## src/rtl/register_file_m1.sv

```systemverilog
// Architectural register file with per-register pending-write counters for RAW/WAW hazard detection.
// Optional macro REGFILE_WB_BYPASS_EN forwards same-cycle writeback data and readiness to the read ports.
module register_file_m1 #(
    parameter int unsigned DATA_W = 16,
    parameter int unsigned ADDR_W = 4,
    parameter int unsigned PEND_W = 2
) (
    input  logic              clk,
    input  logic              async_rst_n,
    input  logic              clk_en,
    input  logic [DATA_W-1:0] wb_data,
    input  logic [ADDR_W-1:0] wb_dest,
    input  logic              wb_en,
    input  logic              issue_valid,
    input  logic              issue_writes,
    input  logic [ADDR_W-1:0] issue_dest,
    output logic              issue_stall,
    input  logic [ADDR_W-1:0] rs1_addr,
    input  logic [ADDR_W-1:0] rs2_addr,
    output logic [DATA_W-1:0] rs1_data,
    output logic [DATA_W-1:0] rs2_data,
    output logic              rs1_ready,
    output logic              rs2_ready,
    output logic              rd_pending,
    output logic              sb_underflow
);

    localparam int unsigned NREG = 1 << ADDR_W;
    localparam logic [PEND_W-1:0] CNT_MAX = '1;

    logic [DATA_W-1:0] regs_q [NREG];
    logic [DATA_W-1:0] regs_d [NREG];
    logic [PEND_W-1:0] cnt_q  [NREG];
    logic [PEND_W-1:0] cnt_d  [NREG];
    logic              underflow_q, underflow_d;

    logic              wb_hit;
    logic              acc;
    logic              ret;
    logic [PEND_W-1:0] dest_cnt;
    logic [PEND_W-1:0] wb_cnt;

    always_comb begin
        dest_cnt    = cnt_q[issue_dest];
        wb_cnt      = cnt_q[wb_dest];
        wb_hit      = wb_en && (wb_dest != '0);
        // A same-cycle retire to the full register deliberately does not lift the stall.
        issue_stall = issue_valid && issue_writes && (issue_dest != '0) && (dest_cnt == CNT_MAX);
        acc         = issue_valid && issue_writes && (issue_dest != '0) && !issue_stall;
        ret         = wb_hit && (wb_cnt != '0);
        rd_pending  = (issue_dest != '0) && (dest_cnt != '0);
        underflow_d = underflow_q || (wb_hit && (wb_cnt == '0));
    end

    always_comb begin
        for (int unsigned i = 0; i < NREG; i++) begin
            regs_d[i] = regs_q[i];
            cnt_d[i]  = cnt_q[i];
            if (wb_hit && (wb_dest == ADDR_W'(i)) && (i != 0)) begin
                regs_d[i] = wb_data;
            end
            // acc never targets a full counter and ret never a zero one, so no wrap is possible.
            if (acc && (issue_dest == ADDR_W'(i)) && !(ret && (wb_dest == ADDR_W'(i)))) begin
                cnt_d[i] = cnt_q[i] + PEND_W'(1);
            end else if (ret && (wb_dest == ADDR_W'(i)) && !(acc && (issue_dest == ADDR_W'(i)))) begin
                cnt_d[i] = cnt_q[i] - PEND_W'(1);
            end
        end
    end

    always_ff @(posedge clk or negedge async_rst_n) begin
        if (!async_rst_n) begin
            for (int unsigned i = 0; i < NREG; i++) begin
                regs_q[i] <= '0;
                cnt_q[i]  <= '0;
            end
            underflow_q <= 1'b0;
        end else if (clk_en) begin
            for (int unsigned i = 0; i < NREG; i++) begin
                regs_q[i] <= regs_d[i];
                cnt_q[i]  <= cnt_d[i];
            end
            underflow_q <= underflow_d;
        end
    end

    always_comb begin
        sb_underflow = underflow_q;
        rs1_data     = '0;
        rs1_ready    = 1'b1;
        rs2_data     = '0;
        rs2_ready    = 1'b1;
        if (rs1_addr != '0) begin
            rs1_data  = regs_q[rs1_addr];
            rs1_ready = (cnt_q[rs1_addr] == '0);
`ifdef REGFILE_WB_BYPASS_EN
            if (wb_en && (wb_dest == rs1_addr)) begin
                rs1_data  = wb_data;
                rs1_ready = (cnt_q[rs1_addr] <= PEND_W'(1));
            end
`endif
        end
        if (rs2_addr != '0) begin
            rs2_data  = regs_q[rs2_addr];
            rs2_ready = (cnt_q[rs2_addr] == '0);
`ifdef REGFILE_WB_BYPASS_EN
            if (wb_en && (wb_dest == rs2_addr)) begin
                rs2_data  = wb_data;
                rs2_ready = (cnt_q[rs2_addr] <= PEND_W'(1));
            end
`endif
        end
    end

endmodule

```

## config.mk

```make
export PLATFORM = asap7
export DESIGN_NAME = register_file_m1
export DESIGN_NICKNAME = d
export VERILOG_FILES = /design/src/rtl/register_file_m1.sv
export SDC_FILE = /design/constraint.sdc
export NUM_CORES = 1
export LEC_CHECK = 0
export BUFFER_PORTS_ARGS = -buffer_cell BUFx2_ASAP7_75t_R
export CORE_UTILIZATION = 55
export CORNER = TC
export CTS_CLUSTER_SIZE = 20
export DETAILED_ROUTE_END_ITERATION = 8
export PLACE_DENSITY_LB_ADDON = 0.12
export SLEW_MARGIN = 20
export SYNTH_ARGS = -nofsm -noshare
export SYNTH_HDL_FRONTEND = slang
export SYNTH_SLANG_ARGS = --single-unit
```

## constraint.sdc

```tcl
# times in ps, capacitances in fF
create_clock -name clk -period 879 [get_ports clk]
set_input_delay 131.85 -clock clk [delete_from_list [all_inputs] [get_ports clk]]
set_output_delay 131.85 -clock clk [all_outputs]
set_load 1 [all_outputs]
```

## asap7_excerpts/config.mk

```make
# Excerpt of asap7/config.mk
# The design's config.mk overrides what is set with ?=.
export DONT_USE_CELLS          = *x1p*_ASAP7* *xp*_ASAP7*
export DONT_USE_CELLS          += SDF* ICG*
export PLACE_DENSITY ?= 0.60
export MIN_ROUTING_LAYER       ?= M2
export MIN_CLK_ROUTING_LAYER   ?= M4
export MAX_ROUTING_LAYER       ?= M7
```

## asap7_excerpts/tech.lef

```lef
# Excerpt of asap7/lef/asap7_tech_1x_201209.lef
LAYER M2
  TYPE ROUTING ;
  DIRECTION HORIZONTAL ;
  WIDTH 0.018 ;
  PITCH 0.045 0.036 ;
END M2
LAYER M3
  TYPE ROUTING ;
  DIRECTION VERTICAL ;
  PITCH 0.036 ;
  WIDTH 0.018 ;
END M3
LAYER M4
  TYPE ROUTING ;
  DIRECTION HORIZONTAL ;
  PITCH 0.048 ;
  WIDTH 0.024 ;
END M4
LAYER M5
  TYPE ROUTING ;
  DIRECTION VERTICAL ;
  PITCH 0.048 ;
  WIDTH 0.024 ;
END M5
LAYER M6
  TYPE ROUTING ;
  DIRECTION HORIZONTAL ;
  PITCH 0.064 ;
  WIDTH 0.032 ;
END M6
LAYER M7
  TYPE ROUTING ;
  DIRECTION VERTICAL ;
  PITCH 0.064 ;
  WIDTH 0.032 ;
  TYPE ROUTING ;
  DIRECTION VERTICAL ;
END M7
# Excerpt of asap7/lef/asap7sc7p5t_28_R_1x_220121a.lef
SITE asap7sc7p5t
  CLASS CORE ;
  SIZE 0.054 BY 0.270 ;
END asap7sc7p5t
```

## asap7_excerpts/setRC.tcl

```tcl
# Excerpt of asap7/setRC.tcl
# kohm/um and fF/um, for estimates until the routed wires are extracted.
set_layer_rc -layer M2 -resistance 4.62311E-02 -capacitance 1.84542E-01
set_layer_rc -layer M3 -resistance 3.63251E-02 -capacitance 1.53955E-01
set_layer_rc -layer M4 -resistance 2.03083E-02 -capacitance 1.89434E-01
set_layer_rc -layer M5 -resistance 1.93005E-02 -capacitance 1.71593E-01
set_layer_rc -layer M6 -resistance 1.18619E-02 -capacitance 1.76146E-01
set_layer_rc -layer M7 -resistance 1.25311E-02 -capacitance 1.47030E-01
set_wire_rc -signal -resistance 3.23151E-02 -capacitance 1.73323E-01
set_wire_rc -clock -resistance 5.13971E-02 -capacitance 1.44549E-01
```

## asap7_excerpts/cells.lib

```liberty
/* Parts of the Liberty data used for synthesis and timing (excerpt, values as in the source). It
   holds, for a selection of cell families, the type with the most total area after synthesis (run
   1). Some cells of the worst setup path after synthesis (run 1) are included. Some of that path's
   arcs have their delay table, in full. Of an arc's conditions, only those that set its delay on
   the path are kept. Further tables are examples, with their first few index points only. Units and
   nominal conditions, the same in each file, are given once. Everything else is left out. */
/* asap7/lib/NLDM/asap7sc7p5t_AO_RVT_TT_nldm_211120.lib.gz */
library (asap7sc7p5t_AO_RVT_TT_nldm_211120) {
  delay_model : table_lookup;
  capacitive_load_unit (1,ff);
  leakage_power_unit : "1pW";
  time_unit : "1ps";
  voltage_unit : "1V";
  input_threshold_pct_fall : 50;
  input_threshold_pct_rise : 50;
  nom_temperature : 25;
  nom_voltage : 0.7;
  output_threshold_pct_fall : 50;
  output_threshold_pct_rise : 50;
  slew_lower_threshold_pct_fall : 10;
  slew_lower_threshold_pct_rise : 10;
  slew_upper_threshold_pct_fall : 90;
  slew_upper_threshold_pct_rise : 90;
  operating_conditions (PVT_0P7V_25C) {
    process : 1;
    temperature : 25;
    voltage : 0.7;
  }
  lu_table_template (delay_template_7x7_x1) {
    variable_1 : input_net_transition;
    variable_2 : total_output_net_capacitance;
  }
  cell (AO21x1_ASAP7_75t_R) {
    area : 0.08748;
    leakage_power () {
      value : 121.333;
    }
    pin (Y) {
      direction : output;
      function : "(A1 * A2) + (B)";
    }
    pin (A1) {
      direction : input;
      capacitance : 0.556025;
    }
    pin (A2) {
      direction : input;
      capacitance : 0.57002;
    }
    pin (B) {
      direction : input;
      capacitance : 0.570737;
    }
  }
  cell (AO32x1_ASAP7_75t_R) {
    area : 0.11664;
    pin (Y) {
      direction : output;
      function : "(A1 * A2 * A3) + (B1 * B2)";
      timing () {
        related_pin : "A3";
        timing_sense : positive_unate;
        timing_type : combinational;
        when : "(A1 * A2 * B1 * !B2)";
        cell_fall (delay_template_7x7_x1) {
          index_1 ("5, 10, 20, 40, 80, 160, 320");
          index_2 ("0.72, 1.44, 2.88, 5.76, 11.52, 23.04, 46.08");
          values ( \
            "29.8476, 33.2984, 38.9763, 49.0875, 68.1397, 105.643, 180.383", \
            "31.2542, 34.6926, 40.4249, 50.5347, 69.5734, 107.084, 181.827", \
            "33.9202, 37.3671, 43.119, 53.2238, 72.2815, 109.783, 184.532", \
            "39.0819, 42.5311, 48.2796, 58.3978, 77.4599, 114.929, 189.676", \
            "47.4396, 51.0664, 56.99, 67.2338, 86.3645, 123.878, 198.647", \
            "59.7563, 63.6549, 69.8468, 80.3318, 99.6069, 137.228, 211.989", \
            "78.2717, 82.5525, 89.1797, 100.038, 119.548, 157.238, 232.072" \
          );
        }
      }
    }
    pin (A1) {
      direction : input;
      capacitance : 0.502399;
    }
    pin (A2) {
      direction : input;
      capacitance : 0.416872;
    }
    pin (A3) {
      direction : input;
      capacitance : 0.465327;
    }
    pin (B1) {
      direction : input;
      capacitance : 0.443051;
    }
    pin (B2) {
      direction : input;
      capacitance : 0.401133;
    }
  }
}
/* asap7/lib/NLDM/asap7sc7p5t_OA_RVT_TT_nldm_211120.lib.gz */
library (asap7sc7p5t_OA_RVT_TT_nldm_211120) {
  lu_table_template (delay_template_7x7_x1) {
    variable_1 : input_net_transition;
    variable_2 : total_output_net_capacitance;
  }
  cell (OA211x2_ASAP7_75t_R) {
    area : 0.11664;
    leakage_power () {
      value : 158.446;
    }
    pin (Y) {
      direction : output;
      function : "(A1 * B * C) + (A2 * B * C)";
      timing () {
        related_pin : "B";
        timing_sense : positive_unate;
        timing_type : combinational;
        when : "(A1 * A2 * C)";
        cell_fall (delay_template_7x7_x1) {
          index_1 ("5, 10, 20, 40, 80, 160, 320");
          index_2 ("1.44, 2.88, 5.76, 11.52, 23.04, 46.08, 92.16");
          values ( \
            "35.09, 39.0991, 45.5272, 56.2338, 75.6081, 113.393, 188.486", \
            "36.8354, 40.8781, 47.2683, 57.9714, 77.4708, 115.231, 190.341", \
            "40.1358, 44.159, 50.5925, 61.3056, 80.8182, 118.601, 193.693", \
            "47.7278, 51.6978, 58.1822, 68.9126, 88.4301, 126.244, 201.343", \
            "61.6576, 65.7377, 72.195, 82.9658, 102.491, 140.269, 215.308", \
            "82.877, 87.5061, 94.5731, 105.796, 125.486, 163.275, 238.28", \
            "113.474, 118.779, 126.622, 138.773, 158.961, 196.839, 271.905" \
          );
        }
      }
    }
    pin (A1) {
      direction : input;
      capacitance : 0.488092;
    }
    pin (A2) {
      direction : input;
      capacitance : 0.516908;
    }
    pin (B) {
      direction : input;
      capacitance : 0.393812;
    }
    pin (C) {
      direction : input;
      capacitance : 0.404454;
    }
  }
}
/* asap7/lib/NLDM/asap7sc7p5t_SEQ_RVT_TT_nldm_220123.lib */
library (asap7sc7p5t_SEQ_RVT_TT_nldm_220123) {
  power_lut_template (passive_power_template_7x1) {
    variable_1 : input_transition_time;
  }
  cell (DFFASRHQNx1_ASAP7_75t_R) {
    area : 0.37908;
    leakage_power () {
      value : 288.555;
    }
    pin (QN) {
      direction : output;
      function : "IQN";
    }
    pin (CLK) {
      direction : input;
      capacitance : 0.462899;
      internal_power () {
        when : "(!D * !RESETN * !SETN * !QN)";
        rise_power (passive_power_template_7x1) {
          index_1 ("5, 10");
          values ( \
            "0.267014, 0.264108" \
          );
        }
      }
    }
    pin (D) {
      direction : input;
      capacitance : 0.561679;
    }
    pin (RESETN) {
      direction : input;
      capacitance : 0.73979;
    }
    pin (SETN) {
      direction : input;
      capacitance : 1.07945;
    }
    ff (IQN,IQNN) {
      clear : "!SETN";
      clocked_on : "CLK";
      next_state : "!D";
      preset : "!RESETN";
    }
  }
}
/* asap7/lib/NLDM/asap7sc7p5t_SIMPLE_RVT_TT_nldm_211120.lib.gz */
library (asap7sc7p5t_SIMPLE_RVT_TT_nldm_211120) {
  cell (NAND2x1_ASAP7_75t_R) {
    area : 0.08748;
    leakage_power () {
      value : 91.2355;
    }
    pin (Y) {
      direction : output;
      function : "(!A) + (!B)";
    }
    pin (A) {
      direction : input;
      capacitance : 0.990183;
    }
    pin (B) {
      direction : input;
      capacitance : 0.990331;
    }
  }
  cell (NOR2x1_ASAP7_75t_R) {
    area : 0.08748;
    leakage_power () {
      value : 82.0628;
    }
    pin (Y) {
      direction : output;
      function : "(!A * !B)";
    }
    pin (A) {
      direction : input;
      capacitance : 1.00136;
    }
    pin (B) {
      direction : input;
      capacitance : 1.01718;
    }
  }
}
```

=== Use of the excerpt's cells after synthesis (run 1) ===
{| class="wikitable"
|+ Instances and area
! cell !! count !! area (um^2)
|-
| DFFASRHQNx1 || 271 || 102.731
|-
| OA211x2 || 261 || 30.443
|-
| NAND2x1 || 307 || 26.856
|-
| AO21x1 || 215 || 18.808
|-
| NOR2x1 || 204 || 17.846
|-
| AO32x1 || 30 || 3.499
|-
| other types (31) || 790 || 67.228
|-
| total || 2078 || 267.412
|}

=== Worst setup path after synthesis (run 1), arc by arc ===
OpenSTA, ideal clock, no wires.

* Kind: input to output
* Arrival at the input port: 131.9 ps

{| class="wikitable"
|+ Arcs
! cell !! pins !! edge in and out !! input transition (ps) !! fanout !! output load (fF) !! arc delay (ps) !! output arrival (ps)
|-
| BUFx2 || A to Y || rise to rise || 0.0 || 7 || 4.28 || 21.7 || 153.5
|-
| BUFx2 || A to Y || rise to rise || 22.6 || 10 || 8.07 || 36.9 || 190.4
|-
| BUFx2 || A to Y || rise to rise || 39.0 || 10 || 9.89 || 45.1 || 235.5
|-
| NAND2x1 || B to Y || rise to fall || 47.0 || 1 || 0.39 || 11.5 || 247.0
|-
| OA211x2 || B to Y || fall to fall || 13.6 || 1 || 0.55 || 35.5 || 282.5
|-
| OR3x1 || C to Y || fall to fall || 12.5 || 1 || 0.46 || 28.3 || 310.8
|-
| AO32x1 || A3 to Y || fall to fall || 10.4 || 1 || 1.00 || 32.7 || 343.5
|}

* Arrival: 343.5 ps
* Required time: 747.2 ps
* Slack: 403.6 ps

==> impl_metrics.yaml, run 1 <==
run_status:
  status: "finished, final reports clean"
die:
  die_y_um: 24.1
  io-pin-count: 75
  die_area_sq_um: 578
  initial_core_util_pct: 55.6
  die_x_um: 24.1
  floorplan.rows: 81
  core_area_sq_um: 481
critical_path:
  criticalPathCategory: "in -> out"
  cpPeakStageDelay_ps: 76
  r2r_start: "cnt_q[4]"
  crit_slowest_cell: "BUFx3"
  cp_data_arrival_time_ps: 515
  cp-end-kind: "primary output"
  critPathLaunchType: "primary input"
  required_ps: 747
  crit_start: "rs1_addr[1]"
  crit_chain: "BUFx3 > INVx1 > BUFx3 > OA211x2 > OR3x1 > AO32x1 > BUFx2"
  crit_fanout: 67
  critical_path.most_common_cell: "BUFx3"
logic_synthesis:
  synthFlopType: "DFFASRHQNx1"
  syn-mean-instance-area_sq_um: 0.129
  async_flop_share_pct: 100
  synth.cell_area_sq_um: 267
  seq_area_frac_synth_pct: 38.4
  yosys_warnings: 1
  ys_ff_latch: 271
  syn_inst: 2078
  synthDistinctLibCells: 37
drt:
  dr_wl_m4_um: 841
  remaining_drc_errors: 0
  wl_um: 6800
  dr_total_vias: 20477
  wl_m2_um: 2340
  viasPerCell: 8.34
  wl_per_cell_um: 2.77
  firstDrtPassIters: 4
  route.m3.wl_um: 3450
  initialDrtViolationCount: 711
  final_antenna_net_count: 0
layout:
  fillers: 2602
  final_cell_count_no_fill: 2454
  finalInstanceArea_sq_um: 286
  fin_nets: 2326
  final_common_cell: "NAND2x1"
  final_cell_mix: "307 x NAND2x1, 271 x DFFASRHQNx1, 271 x TIEHIx1"
  layout-drive-gt1-share_pct: 24.5
  diodes: 0
  synthToLayoutAreaGrowth_pct: 7.13
sta:
  period_minus_slack_ps: 646
  setup_tns_ps: 0
  setup_viol: 0
  skew_ps: 6.63
  worstMarginPinSlew_ps: 295
  drv_slew: 0
  slew_headroom_pct: 7.85
  rsz0062_at_grt: "no"
  hold_viol_final: 0
  fmax_ghz: 1.55
  fin_crit_sh_pct: 73.5
pwr:
  leakage_nw: 189
  p_per_area_nw_per_um2: 4420
  max-vdd-ir-drop_mv: 2.79
clock_network:
  cts-buffers-inserted: 17
  ctsResizeCount: 0
  clk_latency_ps: 90
  cts-hold-fix-buffers: 0
  clock_path_buffers: 3
  clkSinkCount: 271
  clkSlewWorstSetupHoldPaths_ps: 17
  postCtsSetupBuffers: 0
  htreeDepth: 1
  root_buffer: "BUFx8"
  cts_tree: "built"
global_routing:
  grt_pass1_wl_um: 10200
  grt_max_degree: 140
  first_global_vias: 17790
  grt_usage_pct: 13.8
  overflow: 0
placement:
  hpwlAfterDp_um: 4340
  dpl_cell_area_sq_um: 278
  port_buffers: 74
  gp_congestion: 0.573
  dp.cells: 2424
job:
  max_cap_viol_count: 0
worst_hold_path:
  min_path_type: "in -> async"
## power by group
part           switching, W  leakage [nW]  internal [W]
clock              0.000126          8.80      0.000136
sequential         0.000113          50.9      0.000471
combinational      0.000189           129      0.000231
total              0.000429           189      0.000838
## per-stage QoR
step           util, %  total power, W  hold slack, ps  setup WS [ps]
2_1_floorplan        -        0.000942            59.1            404
6_report          59.6         0.00127            34.9            233
5_1_grt           59.6         0.00130            30.8            225
3_3_place_gp      57.8        0.000997            61.8            189
4_1_cts           59.1         0.00126            62.3            185
3_5_place_dp      57.9         0.00100            62.6            185
## Yosys cell counts (2+ instances only)
| cell | instances | area, sq um |
|---|---|---|
| INVx1 | 172 | 7.52 |
| AND3x1 | 59 | 5.16 |
| AO211x2 | 2 | 0.467 |
| AND2x4 | 2 | 0.292 |
| OR3x1 | 113 | 9.89 |
| NOR3x1 | 2 | 0.321 |
| AOI211x1 | 11 | 1.92 |
| XNOR2x2 | 19 | 3.05 |
| NAND2x1 | 307 | 26.9 |
| AO22x1 | 2 | 0.262 |
| DFFASRHQNx1 | 271 | 103 |
| AOI21x1 | 7 | 0.816 |
| BUFx3 | 9 | 0.787 |
| BUFx2 | 171 | 12.5 |
| AO32x1 | 30 | 3.50 |
| AND5x1 | 7 | 0.816 |
| NAND3x1 | 6 | 0.962 |
| NOR2x1 | 204 | 17.8 |
| BUFx4f | 2 | 0.233 |
| OAI21x1 | 32 | 3.73 |
| OR2x2 | 7 | 0.612 |
| BUFx12f | 2 | 0.525 |
| OR4x1 | 2 | 0.204 |
| OA33x2 | 4 | 0.583 |
| XNOR2x1 | 9 | 1.57 |
| OA21x2 | 105 | 10.7 |
| AND2x2 | 27 | 2.36 |
| OA211x2 | 261 | 30.4 |
| AO21x1 | 215 | 18.8 |
| AND4x1 | 11 | 1.12 |
## cell type report
class | instances | area, sq um | area share, %
clock buffer | 23 | 5.76 | 2.01
inverter | 173 | 7.61 | 2.66
multi-input combinational | 1448 | 143 | 49.9
sequential | 271 | 103 | 35.9
tap | 162 | 4.72 | 1.65
tie | 271 | 11.9 | 4.14
timing repair buffer | 106 | 10.9 | 3.80
## registers in the layout, summed over array words and instances (netlist names)
signal        count
cnt_q            30
regs_q          240
sb_underflow      1
## cells by family after synthesis
family,share of synthesized area (%)
simple gates,25.0
flops,38.4
buf+inv,8.13
xor+xnor,1.73
compound gates,26.7
other cells,0.0164
## path summary, 6_finish.rpt
kind / end / slack [ps] / cells past startpoint
worst max-delay path: rs1_data[2] / 233 / 7
worst min-delay path: cnt_q[24] / 35 / 1
worst max register to register: cnt_q[14] / 469 / 8
worst min register to register: cnt_q[6] / 62 / 1
max in group asynchronous: regs_q[151] / 587 / 6
min in group clk: cnt_q[6] / 62 / 1
## layer usage
| metal | GRT usage, % | part of all wire [%] | up-vias |
|---|---|---|---|
| M1 | - | - | 7257 |
| M2 | 33.0 | 34 | 11507 |
| M3 | 29.6 | 51 | 1588 |
| M4 | 2.27 | 12 | 125 |
| M5 | 2.35 | 2.4 | 0 |
| M6 | 0 | 0 | 0 |
| M7 | 0 | 0 | - |
## worst max-delay path: cells and delay by family
| family | cells | cell delay [ps] |
|---|---|---|
| buf+inv | 4 | 219 |
| simple gates | 1 | 33 |
| compound gates | 2 | 99 |
Power figures use the tool's default switching activity.
==> run 2: changes to the inputs <==
==> constraint.sdc (replaced) <==
# times in ps, capacitances in fF
create_clock -name clk -period 645 [get_ports clk]
set_input_delay 96.75 -clock clk [delete_from_list [all_inputs] [get_ports clk]]
set_output_delay 96.75 -clock clk [all_outputs]
set_load 1 [all_outputs]
==> run 2 against run 1 <==
Die area is the same. Routed wire length grew 0.19%. Clock power grew 52%. Combinational power grew 35%. Critical endpoint is now rs2_data[5]. Largest power group unchanged. Highest routed layer unchanged.
==> impl_metrics.yaml, run 2 (synthesized netlist as in run 1, its figures left out) <==
sta:
  slew_headroom_pct: 32.2
  hold_viol_final: 0
  setup_viol: 0
  worstMarginPinSlew_ps: 217
  fin_crit_sh_pct: 78.4
  rsz0062_at_grt: "no"
  layout_setup_ws_ps: 140
  drv_slew: 0
  skew_ps: 4.95
  setup_tns_ps: 0
  fmax_ghz: 1.98
  period_minus_slack_ps: 505
pwr:
  leakage_nw: 189
  max-vdd-ir-drop_mv: 5.11
  p_per_area_nw_per_um2: 6140
  p_total_w: 0.00176
clock_network:
  cts-buffers-inserted: 18
  htreeDepth: 1
  clock_path_buffers: 3
  clkSlewWorstSetupHoldPaths_ps: 15
  postCtsSetupBuffers: 0
  clk_latency_ps: 90
  cts_tree: "built"
  ctsResizeCount: 0
  root_buffer: "BUFx8"
  clkSinkCount: 271
  cts-hold-fix-buffers: 0
die:
  die_y_um: 24.1
  floorplan.rows: 81
  io-pin-count: 75
  die_x_um: 24.1
  initial_core_util_pct: 55.6
  die_area_sq_um: 578
  core_area_sq_um: 481
drt:
  initialDrtViolationCount: 608
  viasPerCell: 8.36
  dr_total_vias: 20643
  wl_per_cell_um: 2.76
  wl_um: 6820
  final_antenna_net_count: 0
  firstDrtPassIters: 4
  remaining_drc_errors: 0
global_routing:
  grt_pass1_wl_um: 10200
  busiest_layer: "M2"
  first_global_vias: 17721
  use_m4_pct: 2.41
  grt_max_degree: 92
  m2_usage_pct: 33.4
  grtUsagem3_pct: 29.1
  overflow: 0
  grt_usage_pct: 13.8
placement:
  port_buffers: 74
  dpl_cell_area_sq_um: 280
  hpwlAfterDp_um: 4270
  dp.cells: 2439
  pre_cts_ws_ps: 146
  gp_congestion: 0.579
critical_path:
  cp_data_arrival_time_ps: 409
  crit_start: "rs2_addr[1]"
  r2r_start: "cnt_q[4]"
  cp-end-kind: "primary output"
  critPathLaunchType: "primary input"
  required_ps: 548
  criticalPathCategory: "in -> out"
  crit_fanout: 40
worst_hold_path:
  min_path_type: "in -> async"
layout:
  regMostFlops: "regs_q"
  diodes: 0
  final_cell_count_no_fill: 2469
  largest_reg_flops: 240
  final_common_cell: "NAND2x1"
  final_cell_mix: "307 x NAND2x1, 271 x DFFASRHQNx1, 271 x TIEHIx1"
  fillers: 2585
  fin_nets: 2335
  synthToLayoutAreaGrowth_pct: 7.21
  layout-drive-gt1-share_pct: 25.0
  finalInstanceArea_sq_um: 287
job:
  max_cap_viol_count: 0
run_status:
  status: "finished, final reports clean"
run 2: cell count changes in the layout (fill, tap and decap cells not counted):
cell     before  now
BUFx3        23   29
BUFx6f        1   12
BUFx2        72   75
BUFx16f      18   16
INVx4         0    1
BUFx8         7    6
BUFx12f       1    0
BUFx24        3    0
BUFx12        1    0
BUFx10        1    3
run 2: area by class of cell:
class                      instances  area (sq um)  share of cell area, %
tap                              162          4.72                   1.65
sequential                       271           103                   35.8
tie                              271          11.9                   4.13
multi-input combinational       1448           143                   49.8
inverter                         173          7.61                   2.65
clock inverter                     1        0.0875                 0.0305
timing repair buffer             114          9.93                   3.46
clock buffer                      29          6.85                   2.39
run 2: power by group:
part	switching, W	total, W	internal [W]
clock network	0.000179	0.000397	0.000219
logic	0.000256	0.000567	0.000311
registers	0.000154	0.000797	0.000642
total	0.000589	0.00176	0.00117
run 2: worst max-delay path, cell delays in order:
cell and delay, ps:
BUFx3 53, INVx1 28, BUFx3 47, OA211x2 55, OR3x1 29, AND3x1 20, AO21x1 29, BUFx2 25
run 2: stage by stage:
stage               hold WS (ps)  utilization (%)
global placement            62.1             58.1
global route                13.5             59.6
CTS                         16.1             59.6
floorplan                   59.1                -
detailed placement          62.4             58.2
finish                      12.8             59.6
run 2: final timing paths:
kind                          endpoint  slack, ps  cells past startpoint
min in group clk            regs_q[81]         51                      2
max reg2reg                  cnt_q[14]        245                      8
max                        rs2_data[5]        140                      8
min reg2reg                   cnt_q[7]         62                      1
max in group asynchronous  regs_q[151]        467                      2
min                          cnt_q[29]         13                      1
run 2: metal layers:
metal	wire (um)	up-vias	share of wire [%]
M7	0	-	0
M6	0	0	0
M5	204	0	3.0
M4	879	112	13
M3	3430	1582	50
M2	2300	11669	34
M1	-	7280	-
==> run 3: changes to the inputs <==
==> constraint.sdc (replaced) <==
# times in ps, capacitances in fF
create_clock -name clk -period 490 [get_ports clk]
set_input_delay 73.5 -clock clk [delete_from_list [all_inputs] [get_ports clk]]
set_output_delay 73.5 -clock clk [all_outputs]
set_load 1 [all_outputs]
==> run 3 against run 2 <==
Die area stayed put. Global-route usage is 0.061 points higher. Clock skew is 0.58 ps higher. Total power is 32% higher. Sequential power is 32% higher. Worst hold slack worse by 12 ps. Non-clock buffer count is 19 higher. Cell count is 0.73% higher. Routed wire length is 0.79% higher. Critical endpoint is now rs1_data[9]. Largest cell class unchanged.
==> impl_metrics.yaml, run 3 (synthesized netlist as in run 1, its figures left out) <==
drt:
  wl_um: 6870
  dr_total_vias: 20777
  viasPerCell: 8.35
  remaining_drc_errors: 0
  initialDrtViolationCount: 646
  wl_per_cell_um: 2.76
  dr_wl_m4_um: 915
  route.m3.wl_um: 3460
  firstDrtPassIters: 4
  final_antenna_net_count: 0
  wl_m2_um: 2340
layout:
  finalInstanceArea_sq_um: 290
  layout-drive-gt1-share_pct: 25.6
  synthToLayoutAreaGrowth_pct: 8.42
  final_cell_mix: "307 x NAND2x1, 271 x DFFASRHQNx1, 271 x TIEHIx1"
  regMostFlops: "regs_q"
  diodes: 0
  largest_reg_flops: 240
  fin_nets: 2354
  final_common_cell: "NAND2x1"
  final_cell_count_no_fill: 2487
job:
  max_cap_viol_count: 0
sta:
  worstMarginPinSlew_ps: 251
  setup_tns_ps: 0
  fmax_ghz: 2.06
  rsz0062_at_grt: "no"
  hold_ws_ps: 0.990
  setup_viol: 0
  slew_headroom_pct: 21.7
  hold_viol_final: 0
  skew_ps: 5.53
  drv_slew: 0
  period_minus_slack_ps: 485
  fin_crit_sh_pct: 98.9
placement:
  port_buffers: 74
  gp_congestion: 0.594
  hpwlAfterDp_um: 4350
  dp.cells: 2455
  dpl_cell_area_sq_um: 282
critical_path:
  cp-end-kind: "primary output"
  critPathLaunchType: "primary input"
  required_ps: 417
  criticalPathCategory: "in -> out"
  crit_fanout: 87
  cp_data_arrival_time_ps: 411
pwr:
  p_per_area_nw_per_um2: 8030
  max-vdd-ir-drop_mv: 5.57
  leakage_nw: 193
die:
  io-pin-count: 75
  floorplan.rows: 81
  initial_core_util_pct: 55.6
  die_x_um: 24.1
  die_y_um: 24.1
  core_area_sq_um: 481
  die_area_sq_um: 578
clock_network:
  cts-hold-fix-buffers: 1
  cts_tree: "built"
  clkSinkCount: 271
  clkSlewWorstSetupHoldPaths_ps: 15
  ctsResizeCount: 0
  cts-buffers-inserted: 18
  clk_latency_ps: 90
  clock_path_buffers: 3
  htreeDepth: 1
  root_buffer: "BUFx8"
  postCtsSetupBuffers: 0
global_routing:
  grt_pass1_wl_um: 10200
  first_global_vias: 17665
  grt_usage_pct: 13.9
  overflow: 0
  grt_max_degree: 132
run_status:
  status: "finished, final reports clean"
worst_hold_path:
  min_path_type: "in -> async"
[run 3: cell count changes in the layout (fill, tap and decap cells not counted), sizes merged]
cell | previous run | this run
INV | 174 | 175
CKINVDC | 0 | 1
BUF | 143 | 159
[run 3: path summary, 6_finish.rpt]
kind	to	startpoint	slack [ps]	cells after the start
worst min register to register	cnt_q[7]	cnt_q[7]	62	1
worst max-delay path	rs1_data[9]	rs1_addr[0]	5	6
min in group clk	cnt_q[29]	clk_en	23	3
worst max register to register	cnt_q[14]	cnt_q[0]	93	8
max in group asynchronous	regs_q[47]	async_rst_n	312	4
worst min-delay path	cnt_q[12]	async_rst_n	1	2
[run 3: critical path: stages]
cell and delay [ps]:
BUFx5 32, BUFx10 43, OA211x2 100, OA21x2 26
AO32x1 31, BUFx2 21
[run 3: per-layer routing]
layer / GRT usage [%] / vias up / share of wire, %
M7: 0 / - / 0
M6: 0 / 0 / 0
M5: 2.29 / 0 / 2.3
M4: 2.32 / 115 / 13
M3: 29.1 / 1612 / 50
M2: 34.1 / 11730 / 34
M1: - / 7320 / -
[run 3: final cells by class]
cell class / instances / area (sq um)
Timing Repair Buffer: 133 / 13.0
Multi-Input combinational cell: 1448 / 143
Sequential cell: 271 / 103
Clock buffer: 26 / 6.58
Tie cell: 271 / 11.9
Inverter: 173 / 7.61
Fill cell: 2656 / 191
Clock inverter: 3 / 0.496
Tap cell: 162 / 4.72
[run 3: where the power goes]
| group | total (W) | internal, W | switching, W |
|---|---|---|---|
| Sequential | 0.00105 | 0.000845 | 0.000204 |
| Combinational | 0.000759 | 0.000417 | 0.000342 |
| Clock | 0.000520 | 0.000281 | 0.000239 |
| Total | 0.00233 | 0.00154 | 0.000786 |
[run 3: stage by stage]
| step | power (W) | util [%] | setup WS (ps) |
|---|---|---|---|
| floorplan | 0.00169 | - | 102 |
| global placement | 0.00180 | 58.6 | 39.8 |
| detailed placement | 0.00181 | 58.6 | 33.1 |
| CTS | 0.00232 | 60.1 | 27.7 |
| global route | 0.00240 | 60.3 | 1.86 |
| finish | 0.00233 | 60.3 | 5.33 |
